`src/rtl/rob_pkg.sv`:
```
// Shared widths, types and default sizing for the ROB tag manager and its
// checkpoint table.
package rob_pkg;
  localparam int DEF_ROB_WIDTH  = 5;
  localparam int DEF_NUM_CKPT   = 4;
  localparam int DEF_CKPT_WIDTH = $clog2(DEF_NUM_CKPT);
  localparam int ROB_DEPTH      = 1 << DEF_ROB_WIDTH;

  typedef logic [DEF_ROB_WIDTH:0]    rob_ptr_t;
  typedef logic [DEF_ROB_WIDTH-1:0]  rob_tag_t;
  typedef logic [DEF_CKPT_WIDTH-1:0] ckpt_id_t;
endpackage

```
`src/rtl/rob_ckpt_table.sv`:
```
// Branch checkpoint table: one tail snapshot per in-flight branch, valid bits,
// allocation pointer and the younger-mask used to squash on a mispredict.
module rob_ckpt_table
  import rob_pkg::*;
#(
  parameter int NUM_CKPT   = DEF_NUM_CKPT,
  parameter int CKPT_WIDTH = $clog2(NUM_CKPT),
  parameter int PTR_WIDTH  = DEF_ROB_WIDTH + 1
) (
  input  logic                  clk,
  input  logic                  reset,
  input  logic                  branch_gnt,
  input  logic [PTR_WIDTH-1:0]  snap_in,
  input  logic                  resolve_ok,
  input  logic [CKPT_WIDTH-1:0] resolve_id,
  input  logic                  flush,
  output logic [CKPT_WIDTH-1:0] ckpt_ptr,
  output logic                  ckpt_avail,
  output logic                  resolve_hit,
  output logic [PTR_WIDTH-1:0]  restore_ptr
);
  logic [PTR_WIDTH-1:0]  snap [NUM_CKPT];
  logic [NUM_CKPT-1:0]   valid;
  logic [NUM_CKPT-1:0]   younger;
  logic [CKPT_WIDTH-1:0] span;

  assign ckpt_avail  = ~valid[ckpt_ptr];
  assign resolve_hit = valid[resolve_id];
  assign restore_ptr = snap[resolve_id];
  assign span        = ckpt_ptr - resolve_id;

  // span==0 with a valid resolving id means the table wrapped fully: squash all
  always_comb begin
    younger = '0;
    for (int i = 0; i < NUM_CKPT; i++) begin
      younger[i] = (span == '0) || ((CKPT_WIDTH'(i) - resolve_id) < span);
    end
  end

  always_ff @(posedge clk) begin
    if (reset) begin
      valid    <= '0;
      ckpt_ptr <= '0;
    end else if (flush) begin
      valid    <= valid & ~younger;
      ckpt_ptr <= resolve_id;
    end else begin
      if (resolve_ok) valid[resolve_id] <= 1'b0;
      if (branch_gnt) begin
        valid[ckpt_ptr] <= 1'b1;
        ckpt_ptr        <= ckpt_ptr + {{(CKPT_WIDTH-1){1'b0}}, 1'b1};
      end
    end
  end

  always_ff @(posedge clk) begin
    if (branch_gnt && !flush) snap[ckpt_ptr] <= snap_in;
  end
endmodule

```
`src/rtl/rob_tag_manager.sv`:
```
// ROB tag allocator: head/tail pointers with wrap bit, occupancy flags and
// dispatch grant; branch checkpoints live in rob_ckpt_table.
module rob_tag_manager
  import rob_pkg::*;
#(
  parameter int ROB_WIDTH  = DEF_ROB_WIDTH,
  parameter int NUM_CKPT   = DEF_NUM_CKPT,
  parameter int CKPT_WIDTH = $clog2(NUM_CKPT)
) (
  input  logic                  clk,
  input  logic                  reset,
  input  logic                  alloc_req,
  input  logic                  is_branch_dispatch,
  output logic                  alloc_gnt,
  output logic [ROB_WIDTH-1:0]  rob_tag,
  output logic [CKPT_WIDTH-1:0] ckpt_id,
  input  logic                  retire_valid,
  input  logic                  branch_resolve,
  input  logic [CKPT_WIDTH-1:0] resolve_ckpt_id,
  input  logic                  branch_mispredict,
  output logic                  full,
  output logic                  empty,
  output logic [ROB_WIDTH:0]    count,
  output logic                  ckpt_avail
);
  localparam logic [ROB_WIDTH:0] ONE   = {{ROB_WIDTH{1'b0}}, 1'b1};
  localparam logic [ROB_WIDTH:0] DEPTH = {1'b1, {ROB_WIDTH{1'b0}}};

  logic [ROB_WIDTH:0] head, tail, tail_inc, restore_ptr;
  logic               resolve_hit, flush;

  assign tail_inc  = tail + ONE;
  assign count     = tail - head;
  assign full      = (count == DEPTH);
  assign empty     = (count == '0);
  assign rob_tag   = tail[ROB_WIDTH-1:0];
  assign flush     = branch_resolve & branch_mispredict & resolve_hit;
  assign alloc_gnt = alloc_req & ~full & ~flush & (~is_branch_dispatch | ckpt_avail);

  rob_ckpt_table #(
    .NUM_CKPT  (NUM_CKPT),
    .CKPT_WIDTH(CKPT_WIDTH),
    .PTR_WIDTH (ROB_WIDTH + 1)
  ) u_ckpt (
    .clk        (clk),
    .reset      (reset),
    .branch_gnt (alloc_gnt & is_branch_dispatch),
    .snap_in    (tail_inc),
    .resolve_ok (branch_resolve & ~branch_mispredict),
    .resolve_id (resolve_ckpt_id),
    .flush      (flush),
    .ckpt_ptr   (ckpt_id),
    .ckpt_avail (ckpt_avail),
    .resolve_hit(resolve_hit),
    .restore_ptr(restore_ptr)
  );

  // Retire applies alongside a flush: the retiring entry predates every branch
  always_ff @(posedge clk) begin
    if (reset) begin
      head <= '0;
      tail <= '0;
    end else begin
      if (flush)          tail <= restore_ptr;
      else if (alloc_gnt) tail <= tail_inc;
      if (retire_valid && !empty) head <= head + ONE;
    end
  end
endmodule

```
`config.mk`:
```
export PLATFORM = asap7
export DESIGN_NAME = rob_tag_manager
export DESIGN_NICKNAME = d
export VERILOG_FILES = /design/src/rtl/rob_pkg.sv /design/src/rtl/rob_ckpt_table.sv /design/src/rtl/rob_tag_manager.sv
export SDC_FILE = /design/constraint.sdc
export NUM_CORES = 1
export LEC_CHECK = 0
export ABC_AREA = 1
export BUFFER_PORTS_ARGS = -buffer_cell BUFx3_ASAP7_75t_R
export CORE_UTILIZATION = 50
export CORNER = WC
export DETAILED_ROUTE_END_ITERATION = 6
export GPL_TIMING_DRIVEN = 0
export PLACE_DENSITY = 0.7
export SLEW_MARGIN = 30
export SYNTH_ARGS = -nofsm -noshare
export SYNTH_HDL_FRONTEND = slang
export SYNTH_SLANG_ARGS = --single-unit
```
`constraint.sdc`:
```
# times in ps, capacitances in fF
create_clock -name clk -period 590 [get_ports clk]
set_input_delay 59 -clock clk [delete_from_list [all_inputs] [get_ports clk]]
set_output_delay 59 -clock clk [all_outputs]
set_load 0.5 [all_outputs]
```
==> key figures, run 1 <==
Status
  • Status: finished clean

Power
  • Worst vdd ir: 0.00139 V
  • Static Leakage: 654 nW
  • Clock power frac: 0.231
  • Total chip power: 0.218 mW
  • Net Sw Frac: 0.333
  • Pwr dens: 4390 mW/mm2
  • Combinational Power Share: 0.399
  • Net Switching: 0.0724 mW
  • Pint: 0.145 mW
  • Share of power burned in registers: 0.370

Hold path
  • Hold depth: 3
  • Hold_sp: reset
  • Min-Delay Path Class: in2reg
  • Hold EP: u_ckpt.valid[0]

Final layout
  • Fillers: 487
  • Register area: 12.3 um2
  • Most common cell after layout, fill and taps aside: OAI21x1
  • Final nets: 408
  • Most frequent cells in the layout: OAI21x1 (58), INVx1 (51), DFFHQNx1 (40)
  • Area of the multi-input gates: 25.8 um2
  • ANT cells: 0
  • Layout cell share with drive strength beyond 1: 0.341
  • Area Growth Syn to Fin: 14.3%

Logic synthesis
  • Area contributors post-synth: DFFHQNx1 (28%), OAI21x1 (16%), AOI21x1 (7.8%), NOR2x1 (6.3%), INVx1 (5.3%)
  • Largest family of logic cells by synthesized area: compound AO/OA/AOI/OAI gates
  • Synth Cell Area: 43.3 um2
  • Sequential element share of the synthesized area: 0.283
  • Complex-gate fraction of the synthesized area: 0.347
  • Xor and xnor area share after synthesis: 0.0629
  • Yosys warnings: 1
  • Cells after synthesis: 357
  • Area leader, netlist: DFFHQNx1
  • Adder-cell share of the synthesized area: 0.00774
  • FF+latch count, synth: 42
  • Syn_area_per_cell: 0.121 um2
  • Netlist cell types: 30
  • Syn nets: 367
  • Yosys top cell area share: 0.283
  • Post-synthesis simple-gate area fraction: 0.176

STA
  • Final WS setup: 10.1 ps
  • RSZ-0062 raised after global routing: true
  • Worst-margin pin slew: 140 ps
  • Final Hold Fails: 0
  • Slew headroom: 0.561
  • Setup violators final: 0
  • Period minus WS final: 580 ps
  • Fin crit share: 0.983
  • Slew Limit Fails: 0
  • Highest clock rate: 1720 MHz
  • Worst Skew: 9.66 ps

Global route
  • Gr ovfl total: 0
  • Largest net degree at the start of global routing: 14
  • Vias in the first global route: 2,722
  • Global-route wire length before repair: 1250 um
  • Total GRT Usage: 0.0772

Critical path
  • CP Cell Sequence: BUFx12, NAND2x2, FAx1, INVx1, OAI21x1, AOI21x1, XNOR2x2, NOR2x1, AOI21x1, BUFx6f, BUFx3
  • Worst flop-to-flop path startpoint: tail[0]
  • Worst setup SP type: flip-flop
  • Critical path class: reg2out
  • Worst reg2reg endpoint: tail[3]
  • Bufs and invs on worst path: 4
  • Worst path max stage delay: 92 ps
  • Critical-path maximum fanout: 5
  • Worst Path Arrival: 521 ps
  • Worst setup EP type: output pin
  • Register-to-register setup slack: 33 ps
  • Kind of cell adding the most delay to the critical path: buffers and inverters
  • Critical Path RT: 531 ps
  • Critical path's most frequent cell: AOI21x1
  • Worst R2R Path Depth: 14
  • Worst path slowest cell: DFFHQNx1

Floorplan
  • Die Y-Extent: 11.3 um
  • Width of the die: 11.3 um
  • Core Footprint: 84.8 um2
  • Row cnt: 34
  • Boundary pin count: 26
  • Die ar.: 128 um2
  • Initial Util: 0.511

Clock tree
  • Reg clk slew, reported paths: 62 ps
  • Num CTS Buffers: 5
  • Latest clock arrival within the worst-skew pair: 83 ps
  • Total clock sinks: 42
  • CTS H-Tree Depth: 2
  • CTS Buffer Depth: 2
  • TritonCTS clock tree: built
  • Root Driver: BUFx2

Route
  • DRT Pass-1 Iters: 5
  • DR WL/cell: 1.60 um
  • Total vias in the final route: 2,938
  • Drt drc: 0
  • DRT antenna net count: 0
  • Final WL: 745 um
  • DR iter-0 viols: 49
  • Vias per inst: 6.29

Placed design
  • Gpl congestion: 0.535
  • I/O Buffers: 22
  • DP Wirelength: 604 um
  • Setup Slack @ Placement: -4.48 ps

Job
  • Max cap viols: 0
-- how the worst max path moves through the flow --
| stage | from | endpoint | slack [ps] | cells past startpoint |
|---|---|---|---|---|
| final | tail[0] | alloc_gnt | 10 | 11 |
| after detailed placement | head[0] | head[4] | -4 | 12 |
| after floorplan | head[0] | u_ckpt.snap[1][0] | 39 | 14 |
| after global routing | tail[0] | alloc_gnt | -16 | 11 |
| after CTS | tail[0] | alloc_gnt | 0.1 | 11 |
| after global placement | head[0] | head[3] | -2 | 12 |
-- what timing repair did --
action / in CTS / in global routing
hold buffers: 0 / 1
setup endpoints to repair: 32 / 23
pin swaps: 4 / 4
hold endpoints to repair: 0 / 1
cloned: 0 / 0
gates resized for setup: 6 / 5
setup buffers: 6 / 5
-- layout make-up --
| cell class | count | area share |
|---|---|---|
| plain buffers | 18 | 0.0442 |
| clock buffers | 8 | 0.0227 |
| well taps | 68 | 0.0400 |
| inverters | 67 | 0.0663 |
| flip-flops and latches | 42 | 0.248 |
| multi-input cells | 230 | 0.522 |
| repair buffers | 34 | 0.0571 |
-- cell usage after synthesis (all sizes together) --
master,n
MAJ,1
OA211,1
OA21,14
DFFHQN,42
BUF,18
XOR2,12
AO221,2
AO21,9
INV,67
NAND2,28
AND2,12
NOR2,34
OAI21,58
FA,1
OR2,2
AOI21,29
AOI22,3
XNOR2,5
AND3,2
AO22,14
OR3,3
-- per-layer routing --
layer	wire length, um	share of wire	vias up	track usage
M7	0	0	-	0
M6	0	0	0	0
M5	14	0.019	0	0.0160
M4	54	0.072	20	0.0193
M3	391	0.52	112	0.167
M2	285	0.38	1583	0.171
M1	-	-	1223	-
-- worst reg2reg max path: stages, from the launching register on --
cell and delay [ps]:
DFFHQNx1 92, BUFx12 45, NAND2x2 18, FAx1 26, INVx1 35, OAI21x1 29
AOI21x1 29, XNOR2x2 62, NOR2x1 20, AOI21x1 19, BUFx6f 34, BUFx2 46
NOR2x2 38, NAND2x1 23, AOI21x1 20
-- cells by family (layout without fill, tap and decap cells) --
| logic type | after synthesis | count (layout) |
|---|---|---|
| simple gates | 81 | 81 |
| buf+inv | 85 | 127 |
| flops | 42 | 42 |
| compound gates | 130 | 130 |
| fa+ha+maj | 2 | 2 |
| xor+xnor | 17 | 17 |
-- power by group through the flow --
stage          clock network, mW  registers [mW]  logic (mW)
5_1_grt                   0.0526          0.0810      0.0921
3_5_place_dp                   0          0.0840      0.0813
3_3_place_gp                   0          0.0839      0.0808
6_report                  0.0502          0.0806      0.0868
2_1_floorplan                  0          0.0837      0.0655
4_1_cts                   0.0508          0.0807      0.0849
-- metrics by stage --
stage                     cell area (um2)  instances  hold WS, ps  utilization  TNS [ps]
final                                49.5        467         23.5        0.584         0
after global routing                 49.5        467         20.3        0.584     -16.3
after CTS                            48.9        461        0.289        0.577         0
after detailed placement             47.2        447         88.6        0.557     -36.8
after global placement               47.2        447         87.9        0.557     -3.37
after floorplan                      43.3        357         85.9            -         0
-- registers in the layout (all words and copies together) (netlist names) --
signal / count
head: 6
tail: 6
u_ckpt.ckpt_ptr: 2
u_ckpt.snap: 24
u_ckpt.valid: 4
Power figures use the tool's default switching activity.
==> run 2: changes to the inputs <==
--- a/config.mk
+++ b/config.mk
@@ -7,11 +7,11 @@
 export LEC_CHECK = 0
 export ABC_AREA = 1
 export BUFFER_PORTS_ARGS = -buffer_cell BUFx3_ASAP7_75t_R
-export CORE_UTILIZATION = 50
+export CORE_UTILIZATION = 53
 export CORNER = WC
 export DETAILED_ROUTE_END_ITERATION = 6
 export GPL_TIMING_DRIVEN = 0
-export PLACE_DENSITY = 0.7
+export PLACE_DENSITY = 0.74
 export SLEW_MARGIN = 30
 export SYNTH_ARGS = -nofsm -noshare
 export SYNTH_HDL_FRONTEND = slang
==> run 2 against run 1 <==
Combinational power decreased by 3.0%. Maximum frequency up 1.6%. Sequential power about the same. Critical path type unchanged. Core utilization is 2.6 points higher. Non-clock buffer count shrank 1. Die area decreased by 4.7%. Clock-buffer cell count did not move. Critical endpoint unchanged. Sequential share of layout area rose by 0.39 points. Total power is 7.2% lower. Setup slack better by 9.2 ps. Clock power is 26% lower. Routed wire length decreased by 0.94%.
==> key figures, run 2 (same netlist as run 1, synthesis figures left out) <==
Placed design
  • Gpl congestion: 0.548 (+2.4%)
  • I/O Buffers: 22 (unchanged)
  • DP Wirelength: 602 um (-0.33%)
  • Setup Slack @ Placement: -7.37 ps (-2.89 ps)

Final layout
  • Most flop-heavy register: u_ckpt.snap
  • Final nets: 407 (-0.25%)
  • Area Growth Syn to Fin: 12.5%
  • Layout cell share with drive strength beyond 1: 0.329 (-0.0117)
  • Most common cell after layout, fill and taps aside: OAI21x1
  • Most frequent cells in the layout: OAI21x1 (58), INVx1 (53), DFFHQNx1 (40)
  • Max reg flops: 24 (unchanged)
  • Largest regs: u_ckpt.snap x24, head x6, tail x6
  • ANT cells: 0 (unchanged)

Floorplan
  • Boundary pin count: 26 (unchanged)
  • Die Y-Extent: 11.0 um (-2.4%)
  • Width of the die: 11.0 um (-2.4%)
  • Row cnt: 33 (-2.9%)
  • Initial Util: 0.543 (+0.0314)
  • Die ar.: 122 um2 (-4.7%)
  • Core Footprint: 79.9 um2 (-5.8%)

STA
  • Final WS setup: 19.3 ps (+9.18 ps)
  • Slew headroom: 0.603 (+0.0420)
  • Worst Skew: 8.45 ps (-1.21 ps)
  • RSZ-0062 raised after global routing: true
  • Fin crit share: 0.967 (-0.0156)
  • Final Hold Fails: 0 (unchanged)
  • Setup violators final: 0 (unchanged)
  • Post-Route Setup TNS: 0 ps (unchanged)
  • Highest clock rate: 1750 MHz (+1.6%)
  • Period minus WS final: 571 ps (-9.18 ps)
  • Slew Limit Fails: 0 (unchanged)
  • Worst-margin pin slew: 127 ps (-13.4 ps)
  • Worst Hold Slack: 24.6 ps (+1.10 ps)

Critical path
  • Critical path's most frequent cell: BUFx6f
  • Bufs and invs on worst path: 5 (+1)
  • Worst R2R Path Depth: 14 (unchanged)
  • Critical-path maximum fanout: 4 (-1)
  • Critical Path RT: 531 ps (about the same)
  • Worst path slowest cell: DFFHQNx1
  • CP Cell Sequence: BUFx6f, INVx3, FAx1, INVx1, OAI21x1, AOI21x1, XNOR2x2, NOR2x1, AOI21x1, BUFx6f, BUFx6f
  • Worst path max stage delay: 91 ps (about the same)
  • Critical path class: reg2out
  • Worst setup EP type: output pin
  • Register-to-register setup slack: 27 ps (-6 ps)
  • Worst flop-to-flop path startpoint: tail[1]
  • Crit path from: tail[1]
  • Worst reg2reg endpoint: tail[4]
  • Worst Path Arrival: 512 ps (-9 ps)
  • Kind of cell adding the most delay to the critical path: buffers and inverters
  • Worst setup SP type: flip-flop

Route
  • Wl on M2: 282 um (-1.1%)
  • DRT Pass-1 Iters: 3 (-2)
  • Vias per inst: 6.34 (+0.82%)
  • DRT antenna net count: 0 (unchanged)
  • Final WL: 738 um (-0.94%)
  • M3 Routed Length: 380 um (-2.8%)
  • Drt drc: 0 (unchanged)
  • M4 WL: 54 um (unchanged)
  • Total vias in the final route: 2,943 (+0.17%)
  • DR iter-0 viols: 33 (-33%)
  • DR WL/cell: 1.59 um (-0.30%)

Clock tree
  • Num CTS Buffers: 5 (unchanged)
  • Total clock sinks: 42 (unchanged)
  • TritonCTS clock tree: built
  • Root Driver: BUFx2
  • Reg clk slew, reported paths: 57 ps (-5 ps)
  • CTS H-Tree Depth: 2 (unchanged)
  • CTS Buffer Depth: 2 (unchanged)
  • Latest clock arrival within the worst-skew pair: 81 ps (-2 ps)

Power
  • Combinational Power Share: 0.417 (+0.018)
  • Static Leakage: 638 nW (-2.3%)
  • Worst vdd ir: 0.00116 V (-17%)
  • Clock power frac: 0.184 (-0.047)
  • Net Switching: 0.0703 mW (-2.9%)
  • Pwr dens: 4140 mW/mm2 (-5.7%)
  • Pint: 0.131 mW (-9.4%)
  • Net Sw Frac: 0.348 (+0.0155)
  • Share of power burned in registers: 0.399 (+0.029)

Global route
  • Vias in the first global route: 2,738 (+0.59%)
  • Global-route wire length before repair: 1240 um (-1.2%)
  • Total GRT Usage: 0.0775 (+0.000325)
  • Gr ovfl total: 0 (unchanged)
  • Largest net degree at the start of global routing: 13 (-1)

Job
  • Max cap viols: 0 (unchanged)

Status
  • Status: finished clean

Hold path
  • Hold_sp: reset
  • Hold EP: u_ckpt.valid[0]
  • Hold depth: 3 (unchanged)
  • Min-Delay Path Class: in2reg
==> run 2: stage by stage <==
stage / std cells / cell area (um2) / util / power (mW)
2_1_floorplan: 357 / 43.3 / - / 0.149
3_3_place_gp: 445 / 47.2 / 0.591 / 0.164
3_5_place_dp: 445 / 47.2 / 0.591 / 0.165
4_1_cts: 459 / 48.5 / 0.607 / 0.202
5_1_grt: 464 / 48.7 / 0.610 / 0.210
6_report: 464 / 48.7 / 0.610 / 0.202
==> run 2: routing by layer <==
layer / global-route usage / share of wire / vias up
M1: - / - / 1221
M2: 0.172 / 0.38 / 1570
M3: 0.166 / 0.51 / 126
M4: 0.0151 / 0.073 / 26
M5: 0.0208 / 0.027 / 0
M6: 0 / 0 / 0
M7: 0 / 0 / -
==> run 2: repair_timing <==
item	4_1_cts	5_1_grt
endpoints found under the setup margin	33	40
hold buffers	0	1
setup buffers	6	5
resized for setup	5	2
endpoints found under the hold margin	0	1
pin swaps	4	3
cloned	0	0
==> run 2: cell type report <==
type                       instances  area [um2]
tap                               66        1.92
timing repair buffer              34        2.87
sequential                        42        12.3
inverter                          67        3.24
clock buffer                       8       0.758
buffer                            17        1.95
multi-input combinational        230        25.7
fill                             468        31.1
==> run 2: power by group through the flow <==
stage | Combinational [mW] | Clock, mW | Sequential [mW]
4_1_cts | 0.0842 | 0.0376 | 0.0806
6_report | 0.0842 | 0.0371 | 0.0807
5_1_grt | 0.0891 | 0.0394 | 0.0811
3_3_place_gp | 0.0806 | 0 | 0.0839
3_5_place_dp | 0.0811 | 0 | 0.0840
2_1_floorplan | 0.0655 | 0 | 0.0837
==> run 2: worst max path at each step <==
stage / end / slack [ps] / cells after the start
5_1_grt: alloc_gnt / -4 / 11
3_5_place_dp: head[3] / -7 / 12
4_1_cts: alloc_gnt / 1 / 12
3_3_place_gp: head[3] / -2 / 12
6_report: alloc_gnt / 19 / 11
2_1_floorplan: u_ckpt.snap[1][0] / 39 / 14
==> run 2: worst register-to-register path, stage by stage, from the launching register on <==
cell	delay [ps]
DFFHQNx1	91
BUFx6f	35
INVx3	18
FAx1	27
INVx1	35
OAI21x1	32
AOI21x1	30
XNOR2x2	62
NOR2x1	22
AOI21x1	18
BUFx6f	33
BUFx3	39
NOR2x1	52
NAND2x1	27
AOI21x1	21
==> run 3: changes to the inputs <==
==> constraint.sdc (replaced) <==
# times in ps, capacitances in fF
create_clock -name clk -period 590 [get_ports clk]
set_input_delay 29.5 -clock clk [delete_from_list [all_inputs] [get_ports clk]]
set_output_delay 29.5 -clock clk [all_outputs]
set_load 0.5 [all_outputs]
==> run 3 against run 2 <==
Flip-flop and latch count unchanged. Final cell count up 1.9%. Sequential power about the same. Highest routed layer unchanged.
==> key figures, run 3 (same netlist as run 1, synthesis figures left out) <==
Route
  • Total vias in the final route: 2,993 (+1.7%)
  • Drt drc: 0 (unchanged)
  • DR iter-0 viols: 39 (+18%)
  • DR WL/cell: 1.60 um (+0.36%)
  • M3 Routed Length: 386 um (+1.6%)
  • Vias per inst: 6.33 (-0.24%)
  • Wl on M2: 294 um (+4.3%)
  • M4 WL: 54 um (unchanged)
  • Final WL: 755 um (+2.3%)
  • DRT Pass-1 Iters: 3 (unchanged)
  • DRT antenna net count: 0 (unchanged)

STA
  • Worst Skew: 8.74 ps (+0.288 ps)
  • Final WS setup: 21.8 ps (+2.50 ps)
  • Highest clock rate: 1760 MHz (+0.44%)
  • Worst Hold Slack: 6.63 ps (-18.0 ps)
  • Worst-margin pin slew: 127 ps (-0.124 ps)
  • Post-Route Setup TNS: 0 ps (unchanged)
  • RSZ-0062 raised after global routing: true
  • Slew Limit Fails: 0 (unchanged)
  • Fin crit share: 0.963 (-0.00424)
  • Slew headroom: 0.604 (about the same)
  • Period minus WS final: 568 ps (-2.50 ps)
  • Final Hold Fails: 0 (unchanged)
  • Setup violators final: 0 (unchanged)

Clock tree
  • CTS H-Tree Depth: 2 (unchanged)
  • CTS Buffer Depth: 2 (unchanged)
  • TritonCTS clock tree: built
  • Latest clock arrival within the worst-skew pair: 81 ps (about the same)
  • Total clock sinks: 42 (unchanged)
  • Root Driver: BUFx2
  • Reg clk slew, reported paths: 61 ps (+4 ps)
  • Num CTS Buffers: 5 (unchanged)

Floorplan
  • Die ar.: 122 um2 (unchanged)
  • Die Y-Extent: 11.0 um (unchanged)
  • Core Footprint: 79.9 um2 (unchanged)
  • Boundary pin count: 26 (unchanged)
  • Initial Util: 0.543 (unchanged)
  • Row cnt: 33 (unchanged)
  • Width of the die: 11.0 um (unchanged)

Placed design
  • DP Wirelength: 602 um (unchanged)
  • Dpl cell area: 47.2 um2 (unchanged)
  • I/O Buffers: 22 (unchanged)
  • Post-Place Cells: 445 (unchanged)
  • Setup Slack @ Placement: -7.37 ps (unchanged)
  • Gpl congestion: 0.548 (unchanged)

Critical path
  • Crit path from: tail[0]
  • Critical-path maximum fanout: 5 (+1)
  • Worst flop-to-flop path startpoint: tail[0]
  • Worst Path Arrival: 539 ps (+27 ps)
  • Worst setup SP type: flip-flop
  • Worst setup EP type: output pin
  • Critical path class: reg2out
  • Critical Path RT: 561 ps (+29 ps)

Final layout
  • Layout cell share with drive strength beyond 1: 0.344 (+0.0148)
  • Fin cells: 473 (+1.9%)
  • Final nets: 416 (+2.2%)
  • Most common cell after layout, fill and taps aside: OAI21x1
  • Max reg flops: 24 (unchanged)
  • ANT cells: 0 (unchanged)
  • Area Growth Syn to Fin: 14.3%
  • Design area: 49.5 um2 (+1.6%)
  • Largest regs: u_ckpt.snap x24, head x6, tail x6
  • Most flop-heavy register: u_ckpt.snap
  • Util after Layout: 0.620 (+0.00986)
  • Most frequent cells in the layout: OAI21x1 (58), INVx1 (52), DFFHQNx1 (41)

Power
  • Pwr dens: 4140 mW/mm2 (-0.18%)
  • Static Leakage: 650 nW (+1.8%)
  • Worst vdd ir: 0.00117 V (+0.42%)
  • Total chip power: 0.205 mW (+1.4%)

Status
  • Status: finished clean

Global route
  • Largest net degree at the start of global routing: 13 (unchanged)
  • Vias in the first global route: 2,741 (+0.11%)
  • Total GRT Usage: 0.0773 (-0.000178)
  • Global-route wire length before repair: 1240 um (-0.16%)
  • Gr ovfl total: 0 (unchanged)

Hold path
  • Min-Delay Path Class: in2reg
  • Hold_sp: resolve_ckpt_id[1]

Job
  • Max cap viols: 0 (unchanged)
[run 3: cell count changes in the layout (fill, tap and decap cells not counted)]
cell / previous run / this run
BUFx3: 24 / 23
BUFx12: 0 / 1
BUFx2: 25 / 34
DFFHQNx2: 2 / 1
INVx1: 53 / 52
DFFHQNx1: 40 / 41
INVx3: 5 / 4
INVx2: 8 / 10
[run 3: routing by layer]
layer  GRT usage  share of wire  vias to the layer above
M1             -              -                     1240
M2         0.173           0.39                     1592
M3         0.165           0.51                      133
M4        0.0151          0.072                       28
M5        0.0201          0.026                        0
M6             0              0                        0
M7             0              0                        -
[run 3: what timing repair did]
action	CTS	global route
hold buffers	4	0
gates resized for setup	2	5
hold endpoints to repair	6	0
setup buffers	0	15
setup endpoints to repair	31	32
pin swaps	0	6
cloned	0	1
[run 3: final timing paths]
kind,endpoint,slack [ps],cells past startpoint
max,alloc_gnt,22,11
min,u_ckpt.ckpt_ptr[1],7,4
min reg2reg,u_ckpt.snap[1][0],87,3
max reg2reg,u_ckpt.snap[3][0],22,14
[run 3: cell type report]
class / instances / area (um2)
Tap cell: 66 / 1.92
Timing Repair Buffer: 42 / 3.44
Multi-Input combinational cell: 230 / 25.7
Sequential cell: 42 / 12.3
Inverter: 67 / 3.24
Clock buffer: 8 / 0.758
Buffer: 18 / 2.19
Fill cell: 472 / 30.3
[run 3: worst max-delay path: stages (launching register included)]
cell and delay, ps:
DFFHQNx1 92, BUFx12 46, NAND2x2 21, FAx1 26, INVx1 38, OAI21x1 34
AOI21x1 30, XNOR2x2 63, NOR2x1 22, AOI21x1 21, BUFx6f 36, BUFx6f 27
[run 3: power by group]
group	total, mW	internal (mW)	leakage [nW]	switching, mW
logic	0.0870	0.0394	529	0.0472
registers	0.0806	0.0776	110	0.00282
clock network	0.0372	0.0160	11.8	0.0212
total	0.205	0.133	650	0.0712
